==> config.mk <==
export PLATFORM = ihp-sg13g2
export DESIGN_NAME = demux_1_to_4_nb
export DESIGN_NICKNAME = d
export VERILOG_FILES = /design/src/rtl/demux_1_to_4_nb.sv
export SDC_FILE = /design/constraint.sdc
export NUM_CORES = 1
export LEC_CHECK = 0
export ABC_AREA = 1
export BUFFER_PORTS_ARGS = -buffer_cell sg13g2_buf_2
export CAP_MARGIN = 20
export CORE_MARGIN = 35
export CORE_UTILIZATION = 40
export CTS_BUF_LIST = sg13g2_buf_8
export CTS_CLUSTER_SIZE = 4
export DETAILED_ROUTE_END_ITERATION = 8
export PLACE_DENSITY = 0.67
export SETUP_SLACK_MARGIN = 0.5
export SLEW_MARGIN = 0
export SYNTH_ARGS = -nofsm -noshare
export SYNTH_HDL_FRONTEND = slang
export SYNTH_SLANG_ARGS = --single-unit
==> constraint.sdc <==
create_clock -name clk -period 0.8 [get_ports clk]
set_input_delay 0.12 -clock clk [delete_from_list [all_inputs] [get_ports clk]]
set_output_delay 0.12 -clock clk [all_outputs]
set_load 0.02 [all_outputs]
==> src/rtl/demux_1_to_4_nb.sv <==
// Buffered 1-to-4 demultiplexer: one handshaked input stream routed into four one-entry channels.
// Optional DEMUX_ROUND_ROBIN_EN: destination comes from an internal rotating pointer instead of S.
module demux_1_to_4_nb #(
  parameter int unsigned N = 4
) (
  input  logic         clk,
  input  logic         rst,
  input  logic [N-1:0] X,
  input  logic [1:0]   S,
  input  logic         in_valid,
  output logic         in_ready,
  output logic [N-1:0] A,
  output logic [N-1:0] B,
  output logic [N-1:0] C,
  output logic [N-1:0] D,
  output logic [3:0]   valid,
  input  logic [3:0]   ack
);

  localparam int unsigned NCH = 4;

  typedef enum logic {
    EMPTY = 1'b0,
    FULL  = 1'b1
  } chan_state_e;

  chan_state_e  state_q [NCH];
  chan_state_e  state_d [NCH];
  logic [N-1:0] data_q  [NCH];
  logic [N-1:0] data_d  [NCH];
  logic [1:0]   dest;
  logic         wr_fire;

`ifdef DEMUX_ROUND_ROBIN_EN
  logic [1:0] ptr_q;
  logic [1:0] ptr_d;

  assign dest = ptr_q;

  // Pointer only moves on an accepted word, so a stalled channel holds the stream.
  always_comb begin
    ptr_d = ptr_q;
    if (wr_fire) ptr_d = ptr_q + 2'd1;
  end

  always_ff @(posedge clk) begin
    if (rst) ptr_q <= 2'd0;
    else     ptr_q <= ptr_d;
  end
`else
  assign dest = S;
`endif

  always_comb begin
    valid = '0;
    for (int unsigned k = 0; k < NCH; k++) valid[k] = (state_q[k] == FULL);
  end

  // A full channel can still accept when its consumer drains it in the same cycle.
  always_comb begin
    in_ready = ~valid[dest] | ack[dest];
    wr_fire  = in_valid & in_ready;
  end

  always_comb begin
    for (int unsigned k = 0; k < NCH; k++) begin
      state_d[k] = state_q[k];
      data_d[k]  = data_q[k];
      case (state_q[k])
        EMPTY: begin
          if (wr_fire && (dest == 2'(k))) begin
            state_d[k] = FULL;
            data_d[k]  = X;
          end
        end
        FULL: begin
          if (wr_fire && (dest == 2'(k))) begin
            state_d[k] = FULL;
            data_d[k]  = X;
          end else if (ack[k]) begin
            state_d[k] = EMPTY;
          end
        end
        default: state_d[k] = EMPTY;
      endcase
    end
  end

  always_ff @(posedge clk) begin
    if (rst) begin
      for (int unsigned k = 0; k < NCH; k++) begin
        state_q[k] <= EMPTY;
        data_q[k]  <= '0;
      end
    end else begin
      for (int unsigned k = 0; k < NCH; k++) begin
        state_q[k] <= state_d[k];
        data_q[k]  <= data_d[k];
      end
    end
  end

  assign A = data_q[0];
  assign B = data_q[1];
  assign C = data_q[2];
  assign D = data_q[3];

endmodule

== After elaboration in Yosys (flattened, before gate mapping) ==
Memory sizes are Yosys's and may differ from the RTL's.
Index checks and enable logic that the tools add are counted.

* Flip-flop bits (word level): 0
* Memory bits (writable): 20
* Input bits: 13
* Memories: 2

* Order comparisons: 1
* Eq/ne operators: 3
* Multiplexer cells: 35
* Bitwise gates (word level): 15
* Reductions and logical operators: 5

{| class="wikitable"
|+ Memory list
! name !! depth !! width !! rd ports !! clocked after memory_dff !! write ports !! line !! source
|-
| data_q || 4 || 4 || 4 || 0 || 4 || 29 || <nowiki>logic [N-1:0] data_q [NCH];</nowiki>
|-
| state_q || 4 || 1 || 4 || 0 || 4 || 27 || <nowiki>chan_state_e state_q [NCH];</nowiki>
|}

{| class="wikitable"
|+ Operators with widths
! kind !! count
|-
| 2-to-1 mux 4 bit || 8
|-
| 2-to-1 mux 1 bit || 21
|-
| OR 1 bit || 9
|-
| case mux 1 bit (2 select lines) || 4
|-
| NOT 1 bit || 5
|-
| binary-select mux 1 bit (select 2 bit) || 2
|-
| equality test 2 bit (second input constant) || 2
|-
| logical AND 1 bit || 4
|-
| less-than comparator 2 x 3 -> 1 bit (second input constant) || 1
|-
| equality test 2 x 1 -> 1 bit (second input constant) || 1
|-
| zero test 2 bit || 1
|-
| AND 1 bit || 1
|}

== Logic depth before layout (Yosys ltp) ==
Gate-level depths: netlist of the first run.

* Depth in word-level cells: 9
* Gate-level depth with buffers: 11

== Least setup slack after synthesis of the first run ==
Ideal clock, no wire load.

* Path type: flip-flop to flip-flop
* Start: memory state_q[0] (netlist name)
* End: memory data_q[0][0]
* Setup time: 121 ps
* Data arrival time: 786 ps
* Required time: 679 ps
* Slack: -107 ps
* Cell stages (with the launch flop): 11
* Path buffers: 2
* Cell sequence: dfrbpq_1 inv_1 nor3_1 nor2_1 nand2_1 nand2_2 buf_8 buf_2 nand4_1 nand2_1 nor2b_1

{| class="wikitable"
|+ RTL lines
! what !! line
|-
| start: declaration || 27
|-
| end: declaration || 29
|}

==> results of run 1 <==
sequential cells by signal (all words and copies together), names as in the netlist:
name     cells
data_q      16
state_q      4
worst reg2reg max path, stage delays in order, from the launching register on:
cell             delay [ps]
sg13g2_dfrbpq_1         190
sg13g2_nor2b_2          110
sg13g2_nor2_2            40
sg13g2_nand2_1           40
sg13g2_nand2_2          100
sg13g2_buf_2            120
sg13g2_buf_8             80
sg13g2_nand4_1           40
sg13g2_nand2_1           60
sg13g2_nor2b_1           60
kinds of logic after synthesis:
family / after synthesis / share of synthesized area
simple gates: 91 / 0.413
flops: 20 / 0.492
buf+inv: 20 / 0.0729
compound gates: 4 / 0.0182
other cells: 1 / 0.00365
cell usage in the layout (no fill, tap or decap):
cell type        count
sg13g2_nor2b_1      11
sg13g2_nor2_1        1
sg13g2_tiehi        20
sg13g2_nand2b_1     20
sg13g2_a21oi_2       3
sg13g2_nor3_2        1
sg13g2_buf_1        17
sg13g2_inv_2         2
sg13g2_nor2_2        3
sg13g2_buf_2        24
sg13g2_a21oi_1       1
sg13g2_dfrbpq_1      3
sg13g2_nor2b_2       8
sg13g2_nand4_1      16
sg13g2_nand2_1      21
sg13g2_buf_4         2
sg13g2_inv_1        11
sg13g2_buf_8        30
sg13g2_nand3_1       7
sg13g2_nand2_2       3
sg13g2_dfrbpq_2     17
per-layer routing:
metal / vias to the layer above / track usage / routed length, µm / part of all wire
Metal4: 0 / 0 / 110 / 0.022
Metal2: 477 / 0.0816 / 2820 / 0.55
Metal5: - / 0 / 0 / 0
Metal3: 28 / 0.0579 / 2170 / 0.43
Metal1: 603 / - / - / -
stage by stage:
stage,utilization,setup WS (ps),hold slack [ps],cells,cell area [µm²]
2_1_floorplan,-,-80.7,173,155,2160
3_3_place_gp,0.580,-200,339,207,2610
3_5_place_dp,0.580,-238,345,207,2610
4_1_cts,0.691,-150,198,219,3110
5_1_grt,0.716,-233,213,221,3220
6_report,0.716,-163,213,221,3220
power by group through the flow:
stage | logic, mW | clock network, mW | registers (mW)
2_1_floorplan | 0.149 | 0 | 1.47
3_3_place_gp | 0.286 | 0 | 1.45
3_5_place_dp | 0.291 | 0 | 1.45
4_1_cts | 0.370 | 0.740 | 1.45
5_1_grt | 0.429 | 0.775 | 1.45
6_report | 0.396 | 0.726 | 1.45
synth_stat cells (all sizes together):
cell,number,share of area
tiehi,1,0.0036
nand2b,20,0.091
dfrbpq,20,0.49
a21oi,4,0.018
nor2b,19,0.087
nand4,16,0.088
nand3,7,0.032
buf,9,0.042
nor3,1,0.0046
nor2,4,0.018
nand2,24,0.093
inv,11,0.031
cell type report:
| cell class | instances | share of cell area |
|---|---|---|
| inverter | 11 | 0.0197 |
| multi-input combinational | 95 | 0.284 |
| tie | 20 | 0.0450 |
| clock inverter | 2 | 0.00338 |
| timing repair buffer | 68 | 0.298 |
| clock buffer | 5 | 0.0366 |
| sequential | 20 | 0.314 |
repair_timing:
| action | CTS | global route |
|---|---|---|
| setup buffers | 5 | 2 |
| hold buffers | 0 | 0 |
| pin swaps | 1 | 1 |
| endpoints found under the hold margin | 0 | 0 |
| endpoints found under the setup margin | 41 | 41 |
| resized for setup | 31 | 20 |
worst paths after layout:
| path | start | endpoint | slack, ps | cells past startpoint |
|---|---|---|---|---|
| worst max-delay path | state_q[2] | data_q[0][3] | -160 | 9 |
| worst min-delay path | ack[0] | state_q[0] | 210 | 3 |
| worst max register to register | state_q[2] | data_q[0][3] | -160 | 9 |
| worst min register to register | data_q[0][0] | data_q[0][0] | 370 | 2 |
==> reports/qor.txt, run 1 <==
==================================================================================================
Status                                                                                complete, but fails checks
Failing checks                                                                        negative setup slack
Final hold viol count                                                                            0
Post-layout min period                                                                      963 ps
Core area                                                                                 4500 µm²
Worst path bufs/invs                                                                             2
Post-Route Setup TNS                                                                      -2650 ps
Setup crit end kind                                                                       register
Number of vias in the routed layout                                                          1,108
Post-route DRC                                                                                   0
Worst slew margin relative to its limit                                                      0.944
Cell family with most CP delay                                                        simple AND/OR/NAND/NOR gates
Initial core utilization                                                                     0.442
Via count of the first global-routing pass                                                   1,137
Average wire length per cell after detail routing                                          23.1 µm
Mapped Avg Cell Area                                                                      14.6 µm²
Clock transition time at the flip-flop clock pins of the worst setup and hold paths          30 ps
Maximum cell stage delay along the critical path                                            190 ps
WP data arrival                                                                             980 ps
Number of antenna violations at the first check in global routing                                0
Max Transition Viols Final                                                                       0
Pins over their fanout limit                                                                     0
Pwr per Cell Area                                                                       799 nW/µm²
Worst-case clock skew                                                                      3.04 ps
Number of DRC markers in iteration 0                                                            26
Count of cell types in the netlist                                                              17
Total Routing Usage GR                                                                      0.0343
Sequential group share of total power                                                        0.564
H-tree lvl count                                                                                 2
Worst-skew pair later-pin latency                                                           140 ps
HP Class                                                                              input pin to register
Total of max-cap violations                                                                      0
Net switching share of the total power                                                       0.175
YS warnings                                                                                      1
Required time at the endpoint of the critical path                                          820 ps
Top Ports                                                                                       34
Area taken by multi-input logic gates                                                      914 µm²
CTS tree                                                                                      done
Area growth, synth to finish                                                                 61.9%
Wire length of the first global-routing pass                                               7440 µm
Total routed wirelength                                                                    5100 µm
Number of register bits inferred by synthesis                                                   20
Taps Inserted                                                                                    0
Top cell by count, worst path                                                         sg13g2_nand2_1
Maximum number of pins on one net before global-route repair                                     9
Detailed-routing iteration count for the pre-antenna-repair pass                                 4
Least setup slack across all paths after layout                                            -163 ps
Detail Placement HPWL                                                                      3960 µm
Final net count                                                                                234
Max frequency                                                                             1.04 GHz
Post-route clock period utilization                                                           1.20
Post-route antenna net violation count                                                           0
Number of buffers created by CTS                                                                 5
Leakage                                                                                     107 nW
Total standard cell area after synthesis                                                  1990 µm²
Seq/Total Area, Yosys                                                                        0.492
Maximum net fanout on the critical path                                                          7
Switching power total                                                                     0.451 mW
Area taken by flip-flops and latches                                                      1010 µm²
Ratio of cells with drive above 1 in the final layout                                        0.421
Clock sink count                                                                                20
Unrepaired setup endpoints after global routing                                               true
Count of inserted antenna diode cells                                                            0
Number of instances in the synthesized netlist                                                 136
Total power draw                                                                           2.57 mW
Number of failing setup endpoints in the final timing report                                    21
Layout fillers                                                                                 230
Cell-internal power                                                                        2.12 mW
Clock tree root buffer cell                                                           sg13g2_buf_8
Row cnt                                                                                         17
Slowest cell on the critical path                                                     sg13g2_dfrbpq_1
Die outline width                                                                           141 µm
Longest Clk Path Bufs                                                                            2
Die Outline Area                                                                        19,800 µm²
Chip height                                                                                 141 µm
Count of buffers inserted at the top-level ports                                                33
Last weighted congestion value of the routability-driven placer                              0.506
WS Path Type                                                                          register to register
Critical path cell sequence                                                           nor2b_2, nor2_2, nand2_1, nand2_2, buf_2, buf_8, nand4_1, nand2_1, nor2b_1
Logic gate share of total power                                                              0.154
Slew of the pin with the lowest slew margin                                                 140 ps
Clk network pwr share                                                                        0.282
VDD IR max                                                                                0.0136 V
Global route total overflow                                                                      0
Launching element type of the critical path                                               register
Number of vias per cell after detailed routing                                                5.01
==================================================================================================
No activity file was read; power rests on OpenSTA's default activity.
==> inputs of run 2 (changes only) <==
CORE_MARGIN = 24   (was 35)
SKIP_LAST_GASP = 1   (was not set)
==> run 2 against run 1 <==
Effect of this change: the run still ends with negative setup slack unresolved; critical path depth grew 1; total power shrank 0.52%; clock skew shrank 0.69 ps; largest power group unchanged; global-route usage grew 1.1 points; cell count grew 0.45%; via count grew 0.54%; fmax shrank 1.9%; die area shrank 29%; design area shrank 0.34%; non-clock buffer count grew 1; clock power is essentially flat; critical path type unchanged.
==> reports/qor.txt, run 2 (same netlist as run 1, synthesis figures left out) <==
==================================================================================================
Area after detailed placement                                                             2630 µm²   +0.56%
Taps Inserted                                                                                    0   unchanged
Top cell by count, worst path                                                         sg13g2_nand2_2
Final hold viol count                                                                            0   unchanged
Total of hold buffers inserted after clock tree synthesis                                        0   unchanged
Maximum number of pins on one net before global-route repair                                     9   unchanged
Wire length of the first global-routing pass                                               7020 µm   -5.7%
Clock sink count                                                                                20   unchanged
CTS tree                                                                                      done
Detailed-routing iteration count for the pre-antenna-repair pass                                 4   unchanged
Area growth, synth to finish                                                                 61.3%
Layout fillers                                                                                 249   +8.3%
Largest register FFs                                                                            16   unchanged
Cell family with most CP delay                                                        simple AND/OR/NAND/NOR gates
Post-route DRC                                                                                   0   unchanged
Post-route clock period utilization                                                           1.23   +0.0238
Worst path bufs/invs                                                                             3   +1
Required time at the endpoint of the critical path                                          820 ps   about the same
Slew of the pin with the lowest slew margin                                                 167 ps   +26.2 ps
Metal4 routed WL                                                                             48 µm   -56%
Area taken by multi-input logic gates                                                      902 µm²   -1.4%
Pwr per Cell Area                                                                       797 nW/µm²   -0.18%
Most common library cell in the layout ignoring fill and taps                         sg13g2_buf_8
Via count of the first global-routing pass                                                   1,142   +0.44%
Post-route Metal2 wirelength                                                               2570 µm   -8.8%
Launching element type of the critical path                                               register
Initial core utilization                                                                     0.417   -0.0246
Average wire length per cell after detail routing                                          20.6 µm   -11%
Unrepaired setup endpoints after global routing                                               true
Worst-case clock skew                                                                      2.36 ps   -0.686 ps
Status                                                                                complete, but fails checks
Clock tree root buffer cell                                                           sg13g2_buf_8
Ratio of cells with drive above 1 in the final layout                                        0.387   -0.0334
Die Outline Area                                                                        14,100 µm²   -29%
Max frequency                                                                             1.02 GHz   -1.9%
Failing checks                                                                        negative setup slack
Top metal layer carrying routed signals                                                     Metal4
Slowest cell on the critical path                                                     sg13g2_dfrbpq_1
Longest Clk Path Bufs                                                                            2   unchanged
Metal3 wire length                                                                         1960 µm   -9.7%
Die outline width                                                                           119 µm   -16%
Max Transition Viols Final                                                                       0   unchanged
Detail Placement HPWL                                                                      3560 µm   -10%
WP data arrival                                                                            1010 ps   +30 ps
Number of failing setup endpoints in the final timing report                                    21   unchanged
Post-route standard cell area excluding fillers                                           3210 µm²   -0.34%
Worst-skew pair later-pin latency                                                           140 ps   about the same
Least setup slack across all paths after layout                                            -182 ps   -19.1 ps
Leading registers by flop count                                                       data_q: 16 flops, state_q: 4 flops
Row cnt                                                                                         18   +1
Setup crit end kind                                                                       register
WS Path Type                                                                          register to register
Post-layout utilization of the core                                                          0.674   -0.0420
Number of vias in the routed layout                                                          1,114   +0.54%
Total Routing Usage GR                                                                      0.0455   +0.0112
Area taken by flip-flops and latches                                                      1010 µm²   -0.18%
Leakage                                                                                     124 nW   +15%
Count of buffers inserted at the top-level ports                                                33   unchanged
Global route total overflow                                                                      0   unchanged
Commonest non-fill, non-tap cells in the layout                                       sg13g2_buf_8, sg13g2_buf_1, sg13g2_nand2_1, sg13g2_nand2b_1, sg13g2_tiehi
Number of vias per cell after detailed routing                                                5.02   about the same
HP Class                                                                              input pin to register
Top Ports                                                                                       34   unchanged
Final net count                                                                                235   +0.43%
Count of inserted antenna diode cells                                                            0   unchanged
Pins over their fanout limit                                                                     0   unchanged
Number of DRC markers in iteration 0                                                            84   +220%
Total of max-cap violations                                                                      0   unchanged
Top register by number of flip-flops                                                        data_q
Number of antenna violations at the first check in global routing                                0   unchanged
Last weighted congestion value of the routability-driven placer                              0.513   +1.2%
Maximum cell stage delay along the critical path                                            190 ps   about the same
Worst slew margin relative to its limit                                                      0.934   -0.0105
Number of buffers created by CTS                                                                 5   unchanged
Total routed wirelength                                                                    4580 µm   -10%
Maximum net fanout on the critical path                                                          6   -1
Chip height                                                                                 119 µm   -16%
Core area                                                                                 4770 µm²   +5.9%
H-tree lvl count                                                                                 2   unchanged
Critical path cell sequence                                                           inv_2, nor3_2, nor2_2, nand2_2, nand2_2, buf_1, nand3_1, buf_4, nand2b_1, nor2b_1
Post-layout min period                                                                      982 ps   +19.1 ps
Post-route antenna net violation count                                                           0   unchanged
Clock transition time at the flip-flop clock pins of the worst setup and hold paths          30 ps   about the same
VDD IR max                                                                               0.00586 V   -57%
==================================================================================================
run 2: metrics by stage:
stage / hold slack, ps / std cells / setup TNS (ps) / power (mW) / setup slack [ps]
5_1_grt: 219 / 222 / -4800 / 2.66 / -260
6_report: 212 / 222 / -3110 / 2.56 / -182
4_1_cts: 199 / 219 / -2350 / 2.56 / -148
2_1_floorplan: 173 / 155 / -872 / 1.62 / -80.7
3_3_place_gp: 339 / 207 / -3360 / 1.74 / -223
3_5_place_dp: 345 / 207 / -4310 / 1.74 / -255
run 2: layout make-up:
cell class | count | share of cell area
tie | 20 | 0.0452
timing repair buffer | 69 | 0.300
sequential | 20 | 0.314
clock buffer | 5 | 0.0367
clock inverter | 2 | 0.00339
inverter | 11 | 0.0198
multi-input combinational | 95 | 0.281
run 2: tightest hold or removal path, cell delays in order:
cell	delay [ps]
sg13g2_buf_2	60
sg13g2_nand2b_1	70
sg13g2_a21oi_1	50
run 2: worst paths after layout:
| path | start | end | slack (ps) | cells after the start |
|---|---|---|---|---|
| min | ack[0] | state_q[0] | 210 | 3 |
| max reg2reg | state_q[0] | data_q[2][2] | -180 | 10 |
| min reg2reg | data_q[2][1] | data_q[2][1] | 370 | 2 |
| max | state_q[0] | data_q[2][2] | -180 | 10 |
run 2: power by group:
group / internal (mW) / total, mW / switching, mW
Clock: 0.467 / 0.724 / 0.256
Combinational: 0.221 / 0.385 / 0.164
Sequential: 1.43 / 1.45 / 0.0225
run 2: metal layers:
| metal | global-route usage | vias up |
|---|---|---|
| Metal3 | 0.0689 | 9 |
| Metal1 | - | 605 |
| Metal5 | 0 | - |
| Metal4 | 0 | 0 |
| Metal2 | 0.119 | 500 |
run 2: timing repair:
item / 4_1_cts / 5_1_grt
pin swaps: 1 / 5
setup buffers: 5 / 3
endpoints found under the setup margin: 41 / 41
gates resized for setup: 30 / 14
==> inputs of run 3 (changes only) <==
ABC_AREA = not set   (was 1)
PLACE_DENSITY = 0.68   (was 0.67)
==> run 3 against run 2 <==
Effect of this change: the run still ends with negative setup slack unresolved; combinational power decreased by 37%; sequential power about the same; clock power increased by 1%; via count decreased by 35%; sequential cell count unchanged; critical path depth decreased by 7; sequential share of layout area increased by 5.4 points; utilization increased by 1.8 points; synthesized area decreased by 12%; synthesized cell count decreased by 39%; critical path type is now register to output pin; largest power group unchanged.
==> reports/qor.txt, run 3 <==
==================================================================================================
Total of hold buffers inserted after clock tree synthesis                                        0   unchanged
Post-route Metal2 wirelength                                                               2200 µm   -14%
Row cnt                                                                                         16   -2
Total of max-cap violations                                                                      0   unchanged
Status                                                                                complete, but fails checks
WP data arrival                                                                             700 ps   -310 ps
Pre-CTS worst setup slack                                                                  17.3 ps   +272 ps
Maximum net fanout on the critical path                                                          3   -3
Leading registers by flop count                                                       data_q: 16 flops, state_q: 4 flops
Required time at the endpoint of the critical path                                          680 ps   -140 ps
Top cell type by total area after synthesis                                           sg13g2_dfrbpq_1
Seq/Total Area, Yosys                                                                        0.560   +0.0679
Longest Clk Path Bufs                                                                            2   unchanged
Number of buffers created by CTS                                                                 5   unchanged
Synth top area share                                                                         0.560   +0.0679
Taps Inserted                                                                                    0   unchanged
Area after detailed placement                                                             2230 µm²   -15%
Launching element type of the critical path                                               register
Average wire length per cell after detail routing                                          23.9 µm   +16%
Total power draw                                                                           2.40 mW   -6.3%
Number of DRC markers in iteration 0                                                            42   -50%
Mapped Avg Cell Area                                                                      21.1 µm²   +44%
Unrepaired setup endpoints after global routing                                               true
Area growth, synth to finish                                                                 57.2%
Die outline width                                                                           114 µm   -3.7%
Number of vias per cell after detailed routing                                                4.72   -5.9%
Critical path cell sequence                                                           nand2b_2, mux4_1, buf_2
Die Outline Area                                                                        13,000 µm²   -7.3%
Chip height                                                                                 114 µm   -3.7%
Pins over their fanout limit                                                                     0   unchanged
Failing checks                                                                        negative setup slack
Post-Route Setup TNS                                                                      -37.2 ps   +3070 ps
Number of register bits inferred by synthesis                                                   20   unchanged
Number of failing setup endpoints in the final timing report                                     5   -76%
Commonest non-fill, non-tap cells in the layout                                       sg13g2_buf_8, sg13g2_nor2b_1, sg13g2_tiehi, sg13g2_buf_2, sg13g2_dfrbpq_2
Count of inserted antenna diode cells                                                            0   unchanged
Leakage                                                                                     103 nW   -17%
Clock tree root buffer cell                                                           sg13g2_buf_8
Detailed-routing iteration count for the pre-antenna-repair pass                                 4   unchanged
Worst slew margin relative to its limit                                                      0.924   -0.00950
Count of buffers inserted at the top-level ports                                                33   unchanged
Number of antenna violations at the first check in global routing                                0   unchanged
Cell family with most CP delay                                                          flip-flops
Final net count                                                                                167   -29%
Top Ports                                                                                       34   unchanged
Detail Placement HPWL                                                                      2860 µm   -20%
YS warnings                                                                                      1   unchanged
CTS tree                                                                                      done
Metal4 routed WL                                                                             15 µm   -69%
Initial core utilization                                                                     0.440   +0.0224
Number of instances in the synthesized netlist                                                  83   -39%
Largest register FFs                                                                            16   unchanged
Total standard cell area after synthesis                                                  1750 µm²   -12%
Total Routing Usage GR                                                                      0.0422   -0.00331
Max frequency                                                                             1.22 GHz   +20%
H-tree lvl count                                                                                 2   unchanged
Last weighted congestion value of the routability-driven placer                              0.489   -4.5%
Wire length of the first global-routing pass                                               5550 µm   -21%
Worst-skew pair later-pin latency                                                           140 ps   about the same
Most common library cell in the layout ignoring fill and taps                         sg13g2_buf_8
Cells taking the most area after synthesis                                            sg13g2_dfrbpq_1, sg13g2_mux2_1, sg13g2_nor2b_1, sg13g2_buf_4, sg13g2_buf_1
Worst path bufs/invs                                                                             1   -2
Clock sink count                                                                                20   unchanged
Number of vias in the routed layout                                                            727   -35%
Worst-case clock skew                                                                      2.39 ps   +0.0317 ps
Hold Slack                                                                                  211 ps   -0.760 ps
Post-layout min period                                                                      818 ps   -164 ps
Total routed wirelength                                                                    3690 µm   -20%
Core area                                                                                 3980 µm²   -17%
HP Class                                                                              input pin to register
Final hold viol count                                                                            0   unchanged
Top metal layer carrying routed signals                                                     Metal4
Pwr per Cell Area                                                                       873 nW/µm²   +9.5%
Top register by number of flip-flops                                                        data_q
Post-route antenna net violation count                                                           0   unchanged
Setup crit end kind                                                                     output pin
Slowest cell on the critical path                                                     sg13g2_dfrbpq_2
Maximum cell stage delay along the critical path                                            200 ps   about the same
VDD IR max                                                                               0.00967 V   +65%
Post-route DRC                                                                                   0   unchanged
Post-route standard cell area excluding fillers                                           2750 µm²   -14%
Max Transition Viols Final                                                                       0   unchanged
WS Path Type                                                                          register to output pin
Least setup slack across all paths after layout                                           -18.2 ps   +164 ps
Count of cell types in the netlist                                                              15   -2
Post-route clock period utilization                                                           1.02   -0.205
Top cells by count, synth                                                             sg13g2_dfrbpq_1, sg13g2_nor2b_1, sg13g2_mux2_1, sg13g2_buf_1
Via count of the first global-routing pass                                                     785   -31%
Metal3 wire length                                                                         1470 µm   -25%
Ratio of cells with drive above 1 in the final layout                                        0.448   +0.0607
Maximum number of pins on one net before global-route repair                                     9   unchanged
Most used DFF post-synth                                                              sg13g2_dfrbpq_1
Slew of the pin with the lowest slew margin                                                 191 ps   +23.8 ps
Global route total overflow                                                                      0   unchanged
Clock transition time at the flip-flop clock pins of the worst setup and hold paths          30 ps   about the same
==================================================================================================
==> run 3: layer usage <==
layer / track usage / vias up
Metal1: - / 406
Metal2: 0.112 / 315
Metal3: 0.0627 / 6
Metal4: 0 / 0
Metal5: 0 / -
==> run 3: power by group <==
group / total (mW) / switching [mW] / internal, mW
clock network: 0.732 / 0.264 / 0.468
registers: 1.42 / 0.0166 / 1.41
logic: 0.243 / 0.0932 / 0.149
==> run 3: path summary, 6_finish.rpt <==
| path | from | endpoint | slack [ps] | depth (start not counted) |
|---|---|---|---|---|
| setup / recovery | state_q[3] | in_ready | -20 | 3 |
| hold / removal | ack[3] | state_q[3] | 210 | 3 |
| setup reg to reg | state_q[1] | data_q[1][2] | -10 | 5 |
| hold reg to reg | state_q[3] | state_q[3] | 330 | 2 |
==> run 3: final cells by class <==
cell class / instances / area [µm²]
timing repair buffer: 56 / 802
sequential: 20 / 1010
inverter: 1 / 5.44
fill: 195 / 1230
clock inverter: 2 / 10.9
tie: 20 / 145
multi-input combinational: 50 / 657
clock buffer: 5 / 118
==> run 3: worst register-to-register path, delay by kind of cell (launching register included) <==
family	cells	stage delay (ps)
DFF	1	190
muxes	1	150
and+or+nand+nor	2	150
buffers and inverters	2	210
==> run 3: kinds of logic (layout without fill, tap and decap cells) <==
logic type      after synthesis  in the layout  synth area share
buf+inv                      12             64            0.0664
mux                          17             17             0.188
flops                        20             20             0.560
other cells                   1             20           0.00415
simple gates                 29             29             0.161
compound gates                4              4            0.0207
==> run 3: stage by stage <==
stage	util	instances
detailed placement	0.560	134
CTS	0.669	149
global route	0.691	154
global placement	0.560	134
floorplan	-	102
finish	0.691	154
==> run 3: repair_timing <==
action                                 4_1_cts  5_1_grt
pin swaps                                    1        0
setup buffers                                8        5
setup endpoints to repair                   41       41
resized for setup                           22        7
endpoints found under the hold margin        0        0
